**src/rtl/enc_par_scheduler_if.sv**
```systemverilog
// rtl/enc_par_scheduler_if.sv - message-in / codeword-out stream bundle of the RS encoder scheduler
interface enc_par_scheduler_if #(
  parameter int EGF_DIM = 8,
  parameter int ENC_WID = 4
);
  logic                       in_valid;
  logic                       in_ready;
  logic [ENC_WID*EGF_DIM-1:0] in_data;
  logic                       out_valid;
  logic                       out_ready;
  logic [ENC_WID*EGF_DIM-1:0] out_data;
  logic                       out_par;
  logic                       out_last;

  // master drives messages and sinks codewords; slave is the scheduler
  modport master (
    output in_valid, in_data, out_ready,
    input  in_ready, out_valid, out_data, out_par, out_last
  );

  modport slave (
    input  in_valid, in_data, out_ready,
    output in_ready, out_valid, out_data, out_par, out_last
  );
endinterface

```
**src/rtl/enc_par_scheduler.sv**
```systemverilog
// rtl/enc_par_scheduler.sv - sequences message beats then parity beats of one RS codeword
module enc_par_scheduler #(
  parameter int EGF_DIM     = 8,
  parameter int RSC_MSG_LEN = 224,
  parameter int RSC_PAR_LEN = 32,
  parameter int ENC_WID     = 4
) (
  input  logic                           clk,
  input  logic                           rst_n,
  enc_par_scheduler_if.slave             strm,
  output logic                           pro_clr_o,
  output logic                           pro_en_o,
  input  logic                           pro_finish_i,
  input  logic [RSC_PAR_LEN*EGF_DIM-1:0] par_buf_data_i,
  output logic                           err_o
);

  localparam int MSG_BEATS = RSC_MSG_LEN / ENC_WID;
  localparam int PAR_BEATS = RSC_PAR_LEN / ENC_WID;
  localparam int CNT_MAX   = (MSG_BEATS > PAR_BEATS) ? MSG_BEATS : PAR_BEATS;
  localparam int CNT_W     = (CNT_MAX > 1) ? $clog2(CNT_MAX) : 1;
  localparam int BEAT_W    = ENC_WID * EGF_DIM;
  localparam int PAR_W     = RSC_PAR_LEN * EGF_DIM;
  localparam int PIDX_W    = (PAR_W > 1) ? $clog2(PAR_W) : 1;

  localparam logic [CNT_W-1:0] MSG_LAST = CNT_W'(MSG_BEATS - 1);
  localparam logic [CNT_W-1:0] PAR_LAST = CNT_W'(PAR_BEATS - 1);

  typedef enum logic [1:0] {IDLE, MSG, WAIT, PAR} state_e;

  state_e             state_q, state_d;
  logic [CNT_W-1:0]   cnt_q, cnt_d;
  logic               err_q, err_d;
  logic [PIDX_W-1:0]  par_base;
  logic [BEAT_W-1:0]  par_beat;

  always_ff @(posedge clk or negedge rst_n) begin
    if (!rst_n) begin
      state_q <= IDLE;
      cnt_q   <= '0;
      err_q   <= 1'b0;
    end else begin
      state_q <= state_d;
      cnt_q   <= cnt_d;
      err_q   <= err_d;
    end
  end

  always_comb begin
    state_d        = state_q;
    cnt_d          = cnt_q;
    err_d          = err_q | (pro_finish_i && (state_q != WAIT));
    pro_clr_o      = 1'b0;
    pro_en_o       = 1'b0;
    strm.in_ready  = 1'b0;
    strm.out_valid = 1'b0;
    strm.out_data  = '0;
    strm.out_par   = 1'b0;
    strm.out_last  = 1'b0;
    par_base       = PIDX_W'(cnt_q) * PIDX_W'(BEAT_W);
    par_beat       = par_buf_data_i[par_base +: BEAT_W];

    case (state_q)
      IDLE: begin
        if (strm.in_valid) begin
          pro_clr_o = 1'b1;
          state_d   = MSG;
          cnt_d     = '0;
        end
      end
      MSG: begin
        // pass-through: a beat moves only when both ends can move it
        strm.in_ready  = strm.out_ready;
        strm.out_valid = strm.in_valid;
        strm.out_data  = strm.in_data;
        pro_en_o       = strm.in_valid && strm.out_ready;
        if (pro_en_o) begin
          if (cnt_q == MSG_LAST) begin
            cnt_d   = '0;
            state_d = WAIT;
          end else begin
            cnt_d = cnt_q + 1'b1;
          end
        end
      end
      WAIT: begin
        if (pro_finish_i) begin
          state_d = PAR;
        end
      end
      PAR: begin
        strm.out_valid = 1'b1;
        strm.out_par   = 1'b1;
        strm.out_data  = par_beat;
        strm.out_last  = (cnt_q == PAR_LAST);
        if (strm.out_ready) begin
          if (cnt_q == PAR_LAST) begin
            cnt_d   = '0;
            state_d = IDLE;
          end else begin
            cnt_d = cnt_q + 1'b1;
          end
        end
      end
      default: state_d = IDLE;
    endcase
  end

  assign err_o = err_q;

endmodule

```
**src/flat_wrapper.sv**
```systemverilog
// flat-port wrapper written by rule: the top's interface ports become plain ports
module enc_par_scheduler_flat 
#(
  parameter int EGF_DIM     = 8,
  parameter int RSC_MSG_LEN = 224,
  parameter int RSC_PAR_LEN = 32,
  parameter int ENC_WID     = 4
)
  (clk, rst_n, pro_clr_o, pro_en_o, pro_finish_i, par_buf_data_i, err_o, strm_in_valid, strm_in_data, strm_out_ready, strm_in_ready, strm_out_valid, strm_out_data, strm_out_par, strm_out_last);
  enc_par_scheduler_if #(.EGF_DIM(EGF_DIM), .ENC_WID(ENC_WID)) strm_i ();
  input  logic clk;
  input  logic rst_n;
  output logic pro_clr_o;
  output logic pro_en_o;
  input  logic pro_finish_i;
  input  logic [RSC_PAR_LEN*EGF_DIM-1:0] par_buf_data_i;
  output logic err_o;
  input wire logic [$bits(strm_i.in_valid)-1:0] strm_in_valid;
  input wire logic [$bits(strm_i.in_data)-1:0] strm_in_data;
  input wire logic [$bits(strm_i.out_ready)-1:0] strm_out_ready;
  output wire logic [$bits(strm_i.in_ready)-1:0] strm_in_ready;
  output wire logic [$bits(strm_i.out_valid)-1:0] strm_out_valid;
  output wire logic [$bits(strm_i.out_data)-1:0] strm_out_data;
  output wire logic [$bits(strm_i.out_par)-1:0] strm_out_par;
  output wire logic [$bits(strm_i.out_last)-1:0] strm_out_last;
  assign strm_i.in_valid = strm_in_valid;
  assign strm_i.in_data = strm_in_data;
  assign strm_i.out_ready = strm_out_ready;
  assign strm_in_ready = strm_i.in_ready;
  assign strm_out_valid = strm_i.out_valid;
  assign strm_out_data = strm_i.out_data;
  assign strm_out_par = strm_i.out_par;
  assign strm_out_last = strm_i.out_last;
  enc_par_scheduler #(.EGF_DIM(EGF_DIM), .RSC_MSG_LEN(RSC_MSG_LEN), .RSC_PAR_LEN(RSC_PAR_LEN), .ENC_WID(ENC_WID)) u_core (.clk(clk), .rst_n(rst_n), .strm(strm_i), .pro_clr_o(pro_clr_o), .pro_en_o(pro_en_o), .pro_finish_i(pro_finish_i), .par_buf_data_i(par_buf_data_i), .err_o(err_o));
endmodule
```
**config.mk**
```make
export PLATFORM = asap7
export DESIGN_NAME = enc_par_scheduler_flat
export DESIGN_NICKNAME = d
export VERILOG_FILES = /design/src/rtl/enc_par_scheduler_if.sv /design/src/rtl/enc_par_scheduler.sv /design/src/flat_wrapper.sv
export SDC_FILE = /design/constraint.sdc
export NUM_CORES = 1
export LEC_CHECK = 0
export ABC_AREA = 1
export BUFFER_PORTS_ARGS = -buffer_cell BUFx2_ASAP7_75t_R
export CORE_MARGIN = 3
export CORE_UTILIZATION = 39
export CORNER = TC
export DETAILED_ROUTE_END_ITERATION = 16
export PLACE_DENSITY_LB_ADDON = 0.15
export SETUP_SLACK_MARGIN = 2.0
export SLEW_MARGIN = 5
export SYNTH_ARGS = -nofsm -noshare
export SYNTH_HDL_FRONTEND = slang
export SYNTH_SLANG_ARGS = --single-unit
```
**constraint.sdc**
```tcl
# times in ps, capacitances in fF
create_clock -name clk -period 315 [get_ports clk]
set_clock_uncertainty 15 [all_clocks]
set_input_delay 94.5 -clock clk [delete_from_list [all_inputs] [get_ports clk]]
set_output_delay 94.5 -clock clk [all_outputs]
set_load 1 [all_outputs]
```
==> key figures, run 1 <==
STA
  – Least-Margin Pin Slew: slightly below 90 ps
  – Fmax: 2490 MHz
  – Tcrit/Tclk final: 1.28
  – Crit path time final: around 400 ps
  – Fin worst setup slack: -87.2 ps
  – Final slew viol count: 0
  – Endpoints failing setup: 44
  – RSZ-0062 raised after global routing: yes
  – Hold slack: ~31 ps
  – Slew margin rel.: 0.725
  – TNS Setup: -2817 ps
  – Fin. Hold Viols: 0

Final layout
  – Final nets: about 1200
  – Most common cell after layout, fill and taps aside: BUFx2
  – Area grow syn2layout: 61.4%
  – Fill cell count: 810
  – Share of layout cells above drive strength 1: 0.593
  – Most frequent cells in the layout: BUFx2, OAI21x1, OA21x2
  – Antenna cells: 0
  – Final Non-Filler Cells: around 980

Logic synthesis
  – Synth area leaders: OAI21x1, OA21x2, AOI22x1, NAND2x1, AOI21x1
  – Synth area leader: OAI21x1
  – Syn_area_per_cell: 0.105 sq um
  – Mapped cell area: about 55 sq um
  – Post-synth cell types: 24
  – Seq/Total Area, Yosys: 0.0616
  – Syn Inst Count: around 530
  – Yosys warns: 1
  – Top-area cell type share of the netlist area: 0.288
  – Post-synthesis register bit count: 9

Clock tree
  – H-tree levels: 1
  – TritonCTS clock tree: done
  – Clock Root Buffer: BUFx4
  – Clk slew on worst S/H paths: around 14 ps
  – Worst skew pair latency: 47 ps
  – CTS buffer count: 3
  – Sinks on Clock Net: 9
  – Max clock buf depth: 2

Global route
  – Global-route wire length before repair: between 4000 and 5000 microns
  – Pin count of the biggest net entering global routing: 28
  – Vias in the first global route: about 6700
  – Total track usage: 0.106
  – Gr ovfl total: 0

Pwr
  – Worst VDD drop: 0.00697 V
  – Power per cell area: between 15000 and 20000 mW/mm^2
  – Cell leakage power: 0.0911 uW
  – Total Power: 1620 uW

Status
  – Failing checks: negative setup slack
  – Outcome: finished, violations left

Die
  – Die Height: 17.9 microns
  – Core Area: between 100 and 150 sq um
  – Die span in x: 17.9 microns
  – Io pins: around 330
  – Die footprint: 321 sq um
  – Initial core utilization: 0.402
  – Num rows: 43

Detailed routing
  – Drt first pass iters: 3
  – Vias per Instance: about 7.3
  – Initial drt markers: approximately 130
  – # DRC: 0
  – DR WL/cell: about 3.0 microns
  – Post-DRT Antenna Nets: 0
  – Via Count: slightly above 7000
  – WL final: 2970 microns

Worst setup path
  – CP max stage cell: DFFASRHQNx1
  – Critical Path RT: a little over 200 ps
  – RR Startpoint: u_core.state_q[1]
  – Top fanout value on the critical path: 15
  – WS Path Type: reg -> out
  – Crit-path leading delay family: buffers and inverters
  – Worst reg2reg endpoint: u_core.cnt_q[4]
  – WP data arrival: about 300 ps
  – Startpoint types: flop
  – Critical Path, Cell by Cell: BUFx6f, INVx5, NOR2x2, BUFx12f, AOI22x1, AND3x1, OAI21x1, BUFx3
  – CP Capture Type: output pin
  – CP bufs+invs: 4
  – Crit path largest cell delay: 64 ps
  – R2r worst-path depth: 11
  – Flop2flop setup slack: -11 ps

Min path
  – Worst Hold Class: in -> async

Placed design
  – GPL Wtd Cong: ~0.62
  – Buffers on Ports: about 330
  – Inst Count DP: 949
  – HPWL reported at the end of detailed placement: approximately 2500 microns

Run
  – Max Cap Viol: 0
==> worst max-delay path by stage <==
stage | start | end | slack, ps | depth (start not counted)
finish | u_core.cnt_q[0] | strm_out_data[9] | -87 | 8
global route | u_core.cnt_q[0] | strm_out_data[16] | -94 | 9
global placement | u_core.cnt_q[1] | strm_out_data[3] | -48 | 7
CTS | u_core.cnt_q[0] | strm_out_data[9] | -83 | 8
floorplan | u_core.cnt_q[0] | strm_out_data[11] | 0.4 | 8
detailed placement | u_core.cnt_q[1] | strm_out_data[3] | -54 | 7
==> synth_stat cells <==
cell and count:
OAI21x1 137, OA21x2 97, NAND2x1 48, BUFx2 43, INVx1 41, AND3x1 35
AOI21x1 34, AOI22x1 33, NOR2x1 12, DFFASRHQNx1 9, AO21x1 7, INVx2 5
NAND3x1 5, NOR2x2 5, AND2x2 3, BUFx3 2, BUFx4f 2, BUFx6f 2
INVx3 2, BUFx4 1, NAND2x2 1, OR2x2 1, TIEHIx1 1, XOR2x2 1
==> cell type report <==
| type | count | area [sq um] | share of cell area |
|---|---|---|---|
| tie | 9 | 0.394 | 0.00440 |
| multi-input combinational | 420 | 46.2 | 0.517 |
| clock buffer | 4 | 0.379 | 0.00424 |
| tap | 86 | 2.51 | 0.0280 |
| timing repair buffer | 399 | 34.1 | 0.381 |
| sequential | 9 | 3.41 | 0.0382 |
| inverter | 48 | 2.41 | 0.0269 |
==> where the power goes <==
group	leakage [uW]	internal (uW)	total (uW)	switching, uW
logic	0.0892	760	1530	774
clock network	0.000426	20.1	31.8	11.7
registers	0.00143	39.7	49.2	9.57
==> sequential cells by signal (all words and copies together), names as in the netlist <==
signal          cells
u_core.cnt_q        6
u_core.state_q      2
u_core.err_o        1
==> through the flow <==
stage,setup WS (ps),utilization,cell area (sq um)
after floorplan,0.384,-,56.4
final,-87.2,0.648,89.4
after CTS,-83.3,0.636,87.8
after global routing,-93.5,0.648,89.4
after detailed placement,-53.9,0.610,84.2
after global placement,-48.4,0.610,84.2
==> kinds of logic after synthesis <==
family / synth area share
xor gates and xnor gates: 0.00290
DFF: 0.0616
AOI/OAI and AO/OA: 0.637
buffers and inverters: 0.111
other: 0.000790
and+or+nand+nor: 0.187
==> per-layer routing <==
layer	routed length (microns)	part of all wire	GRT usage	vias to the layer above
M1	-	-	-	2578
M2	861	0.29	0.193	3523
M3	1090	0.37	0.167	693
M4	489	0.16	0.0661	286
M5	528	0.18	0.105	4
M6	0	0	0	0
M7	0	0	0	-
==> timing repair <==
action	4_1_cts	5_1_grt
endpoints found under the hold margin	0	0
resized for setup	44	34
setup endpoints to repair	42	46
cloned	4	1
hold buffers	0	0
pin swaps	4	15
setup buffers	11	10
No activity file was read; power rests on OpenSTA's default activity.
==> run 2: changes to the inputs <==
Settings changed: ABC_AREA 1 to default, CTS_BUF_LIST from default to BUFx4_ASAP7_75t_R BUFx8_ASAP7_75t_R.
==> run 2 against run 1 <==
Net effect: the flow still finishes with violations (negative setup slack); routed wire length fell by 2.0%; critical path type unchanged; register-to-register slack worse by 14 ps; sequential cell count did not move.
==> key figures, run 2 <==
Worst setup path
  – Worst reg2reg endpoint: u_core.state_q[0]
  – Worst Setup EP: strm_out_data[0]
  – CP dominant cell by count: AO21x1
  – RR Startpoint: u_core.cnt_q[0]
  – CP bufs+invs: 3 (-1)
  – Critical Path, Cell by Cell: BUFx6f, BUFx12f, AND2x4, AO21x1, AO21x1, AO21x1, AO32x1, BUFx3
  – Crit-path leading delay family: compound AO/OA/AOI/OAI gates
  – Top fanout value on the critical path: 7 (-8)
  – WP data arrival: 307 ps (+14 ps)
  – Crit path largest cell delay: 69 ps (+4 ps)
  – Flop2flop setup slack: -24 ps (-14 ps)
  – Startpoint types: flop
  – R2r worst-path depth: 9 (-2)
  – Critical Path RT: 206 ps (about the same)
  – Crit path launch: u_core.cnt_q[0]
  – CP max stage cell: DFFASRHQNx1
  – CP Capture Type: output pin
  – CP Depth: 8 (unchanged)
  – WS Path Type: reg -> out

Detailed routing
  – Vias per Instance: 7.04 (-3.1%)
  – # DRC: 0 (unchanged)
  – Drt first pass iters: 4 (+1)
  – DR WL/cell: 2.93 microns (-3.6%)
  – Post-DRT Antenna Nets: 0 (unchanged)
  – Via Count: 6979 (-1.5%)
  – Initial drt markers: 146 (+13%)
  – WL final: 2910 microns (-2.0%)

STA
  – Tcrit/Tclk final: 1.32 (+0.0452)
  – Fmax: 2400 MHz (-3.4%)
  – Fin worst setup slack: -101 ps (-14.2 ps)
  – TNS Setup: -3340 ps (-524 ps)
  – Least-Margin Pin Slew: 81.4 ps (-6.46 ps)
  – Slew margin rel.: 0.746 (+0.0202)
  – Endpoints failing setup: 39 (-11%)
  – Crit path time final: 416 ps (+14.2 ps)
  – Final slew viol count: 0 (unchanged)
  – RSZ-0062 raised after global routing: yes
  – Fin. Hold Viols: 0 (unchanged)

Logic synthesis
  – Mapped cell area: 51.8 sq um (-6.5%)
  – Seq/Total Area, Yosys: 0.0659 (+0.00428)
  – Yosys warns: 1 (unchanged)
  – Synth area leaders: AO21x1, AND2x2, AOI21x1, OA211x2, OAI21x1
  – Post-synth cell types: 30 (+25%)
  – Top-area cell type share of the netlist area: 0.225 (-0.0638)
  – Most used DFF post-synth: DFFASRHQNx1
  – Synth area leader: AO21x1
  – Syn Inst Count: 538 (+2.1%)
  – Post-synthesis register bit count: 9 (unchanged)
  – Most frequent cell after synthesis: AO21x1
  – Async SR Flop Fraction: 1.00 (unchanged)
  – Commonest cells in the synthesized netlist: AO21x1, AND2x2, BUFx2, INVx1, NAND2x1
  – Syn_area_per_cell: 0.0963 sq um (-8.4%)

Clock tree
  – Hold_buf cts: 0 (unchanged)
  – Clock Root Buffer: BUFx4
  – Sinks on Clock Net: 9 (unchanged)
  – TritonCTS clock tree: done
  – CTS buffer count: 3 (unchanged)
  – Clk slew on worst S/H paths: 14 ps (about the same)
  – H-tree levels: 1 (unchanged)
  – Worst skew pair latency: 47 ps (about the same)
  – Max clock buf depth: 2 (unchanged)

Placed design
  – HPWL reported at the end of detailed placement: 2490 microns (-2.4%)
  – Buffers on Ports: 331 (unchanged)
  – GPL Wtd Cong: 0.585 (-5.2%)
  – Post-DP Area: 80.9 sq um (-3.9%)

Final layout
  – Antenna cells: 0 (unchanged)
  – Cell area after layout: 86.6 sq um (-3.1%)
  – Most common cell after layout, fill and taps aside: BUFx2
  – Share of layout cells above drive strength 1: 0.619 (+0.0266)
  – Fill cell count: 768 (-5.2%)
  – Fin util: 0.684 (+0.0354)
  – Max reg flops: 6 (unchanged)
  – Final nets: 1203 (+1.7%)
  – FF/Latch Area: 3.41 sq um (unchanged)
  – Footprint of the multi-input gates: 43.0 sq um (-7.0%)
  – Area grow syn2layout: 67.3%
  – Biggest register: u_core.cnt_q
  – Most frequent cells in the layout: BUFx2, AO21x1, AND2x2

Die
  – Die span in x: 17.5 microns (-2.2%)
  – Io pins: 332 (unchanged)
  – Core Area: 127 sq um (-8.1%)
  – Die Height: 17.5 microns (-2.2%)
  – Num rows: 41 (-4.7%)
  – Die footprint: 307 sq um (-4.3%)
  – Initial core utilization: 0.409 (+0.00707)

Global route
  – Global-route wire length before repair: 4060 microns (-2.2%)
  – Total track usage: 0.108 (+0.00229)
  – Vias in the first global route: 6868 (+2.2%)
  – Pin count of the biggest net entering global routing: 34 (+21%)
  – Gr ovfl total: 0 (unchanged)

Pwr
  – Cell leakage power: 0.0810 uW (-11%)
  – Power per cell area: 18700 mW/mm^2 (+3.3%)
  – Worst VDD drop: 0.00544 V (-22%)
  – Total Power: 1620 uW (about the same)

Status
  – Failing checks: negative setup slack
  – Outcome: finished, violations left

Run
  – Max Cap Viol: 0 (unchanged)

Min path
  – Worst Hold Class: in -> async
-- run 2: cell count changes after synthesis, moves of 5 or more --
cell	previous run	this run
AND2x2	3	70
AND3x1	35	4
AO21x1	7	133
AO32x1	0	33
AOI22x1	33	1
NAND2x1	48	37
NAND3x1	5	0
NOR2x1	12	5
NOR2x2	5	0
OA211x2	0	34
OA21x2	97	1
OAI21x1	137	34
OR2x2	1	34
-- run 2: how the worst min path moves through the flow --
stage,start,end,slack (ps),cells after the start
floorplan,u_core.err_o,u_core.err_o,54,2
global placement,u_core.err_o,u_core.err_o,55,2
detailed placement,u_core.err_o,u_core.err_o,57,2
CTS,rst_n,u_core.err_o,31,1
global route,rst_n,u_core.err_o,30,1
finish,rst_n,u_core.err_o,31,1
-- run 2: cells by family (layout without fill, tap and decap cells) --
family	Yosys count	after routing	synth area share
AOI/OAI and AO/OA	275	275	0.548
buffers and inverters	95	458	0.116
DFF	9	9	0.0659
other	1	9	0.000845
and+or+nand+nor	158	158	0.269
-- run 2: worst reg2reg max path, stage delays in order, from the launching register on --
cell and delay, ps:
DFFASRHQNx1 69, BUFx6f 32, BUFx3 24, BUFx3 21, OR3x1 34, BUFx3 23, OR2x2 22, AO21x2 33
AND2x4 23, OA33x2 38
-- run 2: area by class of cell --
cell class	instances	area share
tie	9	0.00454
tap	82	0.0276
timing repair buffer	412	0.405
sequential	9	0.0394
clock buffer	4	0.00471
multi-input combinational	433	0.496
inverter	42	0.0224
-- run 2: metrics by stage --
| step | worst slack [ps] | cells | hold WS [ps] |
|---|---|---|---|
| floorplan | -18.2 | 546 | 54.3 |
| global placement | -56.9 | 964 | 55.2 |
| detailed placement | -59.1 | 964 | 57.0 |
| CTS | -98.6 | 991 | 30.7 |
| global route | -110 | 991 | 30.0 |
| finish | -101 | 991 | 31.1 |
-- run 2: repair_timing --
action | CTS | global route
resized for setup | 58 | 16
endpoints found under the setup margin | 40 | 42
pin swaps | 2 | 7
setup buffers | 17 | 0
cloned | 6 | 0
-- run 2: metal layers --
layer	vias up	global-route usage	part of all wire	routed length [microns]
M7	-	0	0.0010	3
M2	3424	0.179	0.27	781
M5	4	0.107	0.17	502
M1	2648	-	-	-
M6	2	0	0	0
M3	691	0.171	0.35	1030
M4	210	0.0901	0.20	591
-- run 2: power by group --
group          switching [uW]  total (uW)  internal, uW
Clock                    11.9        34.5          22.6
Sequential               12.8        59.7          47.0
Combinational             678        1520           844
Total                     703        1620           914
==> run 3: changes to the inputs <==
Settings changed: CORE_UTILIZATION 39 to 43, CTS_BUF_LIST BUFx4_ASAP7_75t_R BUFx8_ASAP7_75t_R to BUFx8_ASAP7_75t_R, RECOVER_POWER from default to 50.
Clock period 315 ps to 429 ps, I/O delays scaled along.
==> run 3 against run 2 <==
Net effect: the run still ends with negative setup slack unresolved; critical path depth is the same; hold slack improved by 26 ps; global-route usage rose by 0.74 points; count of clock-buffer cells in the layout down 1; utilization grew 3.0 points; worst setup slack improved by 74 ps; total power shrank 32%; sequential cell count is the same; sequential power is 20% lower; first-iteration DRC count fell by 8.2%; critical endpoint is now strm_out_data[20]; die area is 6.2% lower.
==> key figures, run 3 (synthesized netlist as in run 2, its figures left out) <==
Status
  – Outcome: finished, violations left
  – Failing checks: negative setup slack

STA
  – Crit path time final: between 400 and 500 ps
  – Tcrit/Tclk final: 1.06
  – RSZ-0062 raised after global routing: yes
  – Fmax: approximately 2200 MHz
  – Fin worst setup slack: -27.4 ps (+74.1 ps)
  – Least-Margin Pin Slew: 119 ps (+37.8 ps)
  – Slew margin rel.: 0.627 (-0.118)
  – Final slew viol count: 0 (unchanged)
  – Fin. Hold Viols: 0 (unchanged)
  – Endpoints failing setup: 33 (-15%)
  – Hold slack: 57.1 ps (+26.0 ps)

Clock tree
  – CTS buffer count: 3 (unchanged)
  – TritonCTS clock tree: done
  – H-tree levels: 1 (unchanged)
  – Sinks on Clock Net: 9 (unchanged)
  – Max clock buf depth: 2 (unchanged)
  – Clk slew on worst S/H paths: 11 ps (-3 ps)
  – Clock Root Buffer: BUFx8
  – Worst skew pair latency: 42 ps (-5 ps)

Die
  – Io pins: 332 (unchanged)
  – Die span in x: 17.0 microns (-3.1%)
  – Die Height: 17.0 microns (-3.1%)
  – Initial core utilization: 0.451 (+0.0422)
  – Num rows: 39 (-4.9%)
  – Core Area: 115 sq um (-9.4%)
  – Die footprint: 288 sq um (-6.2%)

Final layout
  – Antenna cells: 0 (unchanged)
  – Most frequent cells in the layout: BUFx2, AO21x1, AND2x2
  – Final Non-Filler Cells: 950 (-4.1%)
  – Biggest register: u_core.cnt_q
  – Most common cell after layout, fill and taps aside: BUFx2
  – Share of layout cells above drive strength 1: 0.600 (-0.0196)
  – Area grow syn2layout: 58.3%
  – Max reg flops: 6 (unchanged)
  – Final nets: 1166 (-3.1%)

Worst setup path
  – CP max stage cell: DFFASRHQNx1
  – Crit path largest cell delay: 69 ps (about the same)
  – CP Depth: 8 (unchanged)
  – WP data arrival: 313 ps (+6 ps)
  – Worst Setup EP: strm_out_data[20]
  – CP Capture Type: output pin
  – CP bufs+invs: 3 (unchanged)
  – Flop2flop setup slack: 76 ps (+100 ps)
  – Top fanout value on the critical path: 10 (+3)
  – RR Startpoint: u_core.cnt_q[0]
  – Crit path launch: u_core.cnt_q[0]
  – Startpoint types: flop
  – WS Path Type: reg -> out
  – Critical Path RT: 285 ps (+80 ps)
  – CP dominant cell by count: AO21x1
  – Critical Path, Cell by Cell: BUFx3, BUFx16f, AND2x4, AO21x1, AO21x1, AO21x1, AO32x1, BUFx3
  – Crit-path leading delay family: compound AO/OA/AOI/OAI gates
  – R2r worst-path depth: 9 (unchanged)
  – Worst reg2reg endpoint: u_core.state_q[0]

Detailed routing
  – # DRC: 0 (unchanged)
  – Vias per Instance: 7.37 (+4.7%)
  – DR WL/cell: 3.11 microns (+6.0%)
  – WL final: 2950 microns (+1.6%)
  – Via Count: 7004 (+0.36%)
  – Drt first pass iters: 4 (unchanged)
  – Initial drt markers: 134 (-8.2%)
  – Post-DRT Antenna Nets: 0 (unchanged)

Pwr
  – Power per cell area: 13400 mW/mm^2 (-28%)
  – Worst VDD drop: 0.00645 V (+19%)
  – Cell leakage power: 0.0736 uW (-9.2%)

Global route
  – Gr ovfl total: 0 (unchanged)
  – Global-route wire length before repair: 4050 microns (-0.20%)
  – Vias in the first global route: 6625 (-3.5%)
  – Pin count of the biggest net entering global routing: 35 (+2.9%)
  – Total track usage: 0.115 (+0.00744)

Min path
  – Hold Crit Depth: 2
  – Worst Hold Class: reg -> reg

Placed design
  – Inst Count DP: 926 (-3.9%)
  – GPL Wtd Cong: 0.584 (-0.17%)
  – HPWL reported at the end of detailed placement: 2370 microns (-4.7%)
  – Buffers on Ports: 331 (unchanged)

Run
  – Max Cap Viol: 0 (unchanged)
[run 3: cell types whose count changed in the layout (fill, tap and decap cells not counted), moves of 2 or more]
| cell | previous run | this run |
|---|---|---|
| BUFx6f | 28 | 9 |
| AND2x4 | 11 | 8 |
| BUFx3 | 58 | 33 |
| BUFx2 | 312 | 317 |
| AND2x2 | 60 | 63 |
| BUFx12f | 11 | 8 |
| BUFx8 | 0 | 4 |
| INVx1 | 40 | 42 |
[run 3: power by group]
group          internal, uW  switching [uW]
clock                  24.0            9.97
combinational           535             485
sequential             34.6            12.9
total                   594             508
[run 3: per-stage QoR]
| stage | util | instance area (sq um) | TNS [ps] | power, uW | worst slack (ps) |
|---|---|---|---|---|---|
| final | 0.714 | 82.0 | -690 | 1100 | -27.4 |
| after global routing | 0.714 | 82.0 | -946 | 1140 | -34.2 |
| after CTS | 0.708 | 81.3 | -590 | 1090 | -21.0 |
| after detailed placement | 0.671 | 77.0 | 0 | 934 | 6.48 |
| after global placement | 0.671 | 77.0 | 0 | 924 | 8.11 |
| after floorplan | - | 52.1 | 0 | 733 | 50.3 |
[run 3: cell type report]
type,instances,area [sq um]
multi-input cells,433,42.7
fillers,703,32.9
repair buffers,375,30.6
flip-flops and latches,9,3.41
well taps,78,2.27
inverters,42,1.94
clock buffers,3,0.525
tie cells,9,0.394
clock inverters,1,0.0437
[run 3: how the worst min path moves through the flow]
stage / end / from / slack [ps]
2_1_floorplan: u_core.err_o / u_core.err_o / 54
4_1_cts: u_core.err_o / u_core.err_o / 57
6_report: u_core.err_o / u_core.err_o / 57
3_5_place_dp: u_core.err_o / u_core.err_o / 56
3_3_place_gp: u_core.err_o / u_core.err_o / 54
5_1_grt: u_core.err_o / u_core.err_o / 60
[run 3: worst register-to-register path, stage by stage (launching register included)]
cell,delay [ps]
DFFASRHQNx1,69
BUFx3,34
BUFx3,25
BUFx12f,23
OR3x1,38
BUFx3,23
OR2x2,23
AO21x2,35
AND2x4,24
OA33x2,38
[run 3: what timing repair did]
action,4_1_cts,5_1_grt
setup buffers,8,0
endpoints found under the setup margin,33,33
resized for setup,48,9
cloned,11,1
hold buffers,0,0
pin swaps,1,4
[run 3: per-layer routing]
layer | share of wire | up-vias | wire length (microns) | global-route usage
M1 | - | 2574 | - | -
M2 | 0.25 | 3474 | 728 | 0.190
M3 | 0.36 | 758 | 1060 | 0.182
M4 | 0.24 | 198 | 709 | 0.109
M5 | 0.15 | 0 | 454 | 0.102
M6 | 0 | 0 | 0 | 0
M7 | 0 | - | 0 | 0
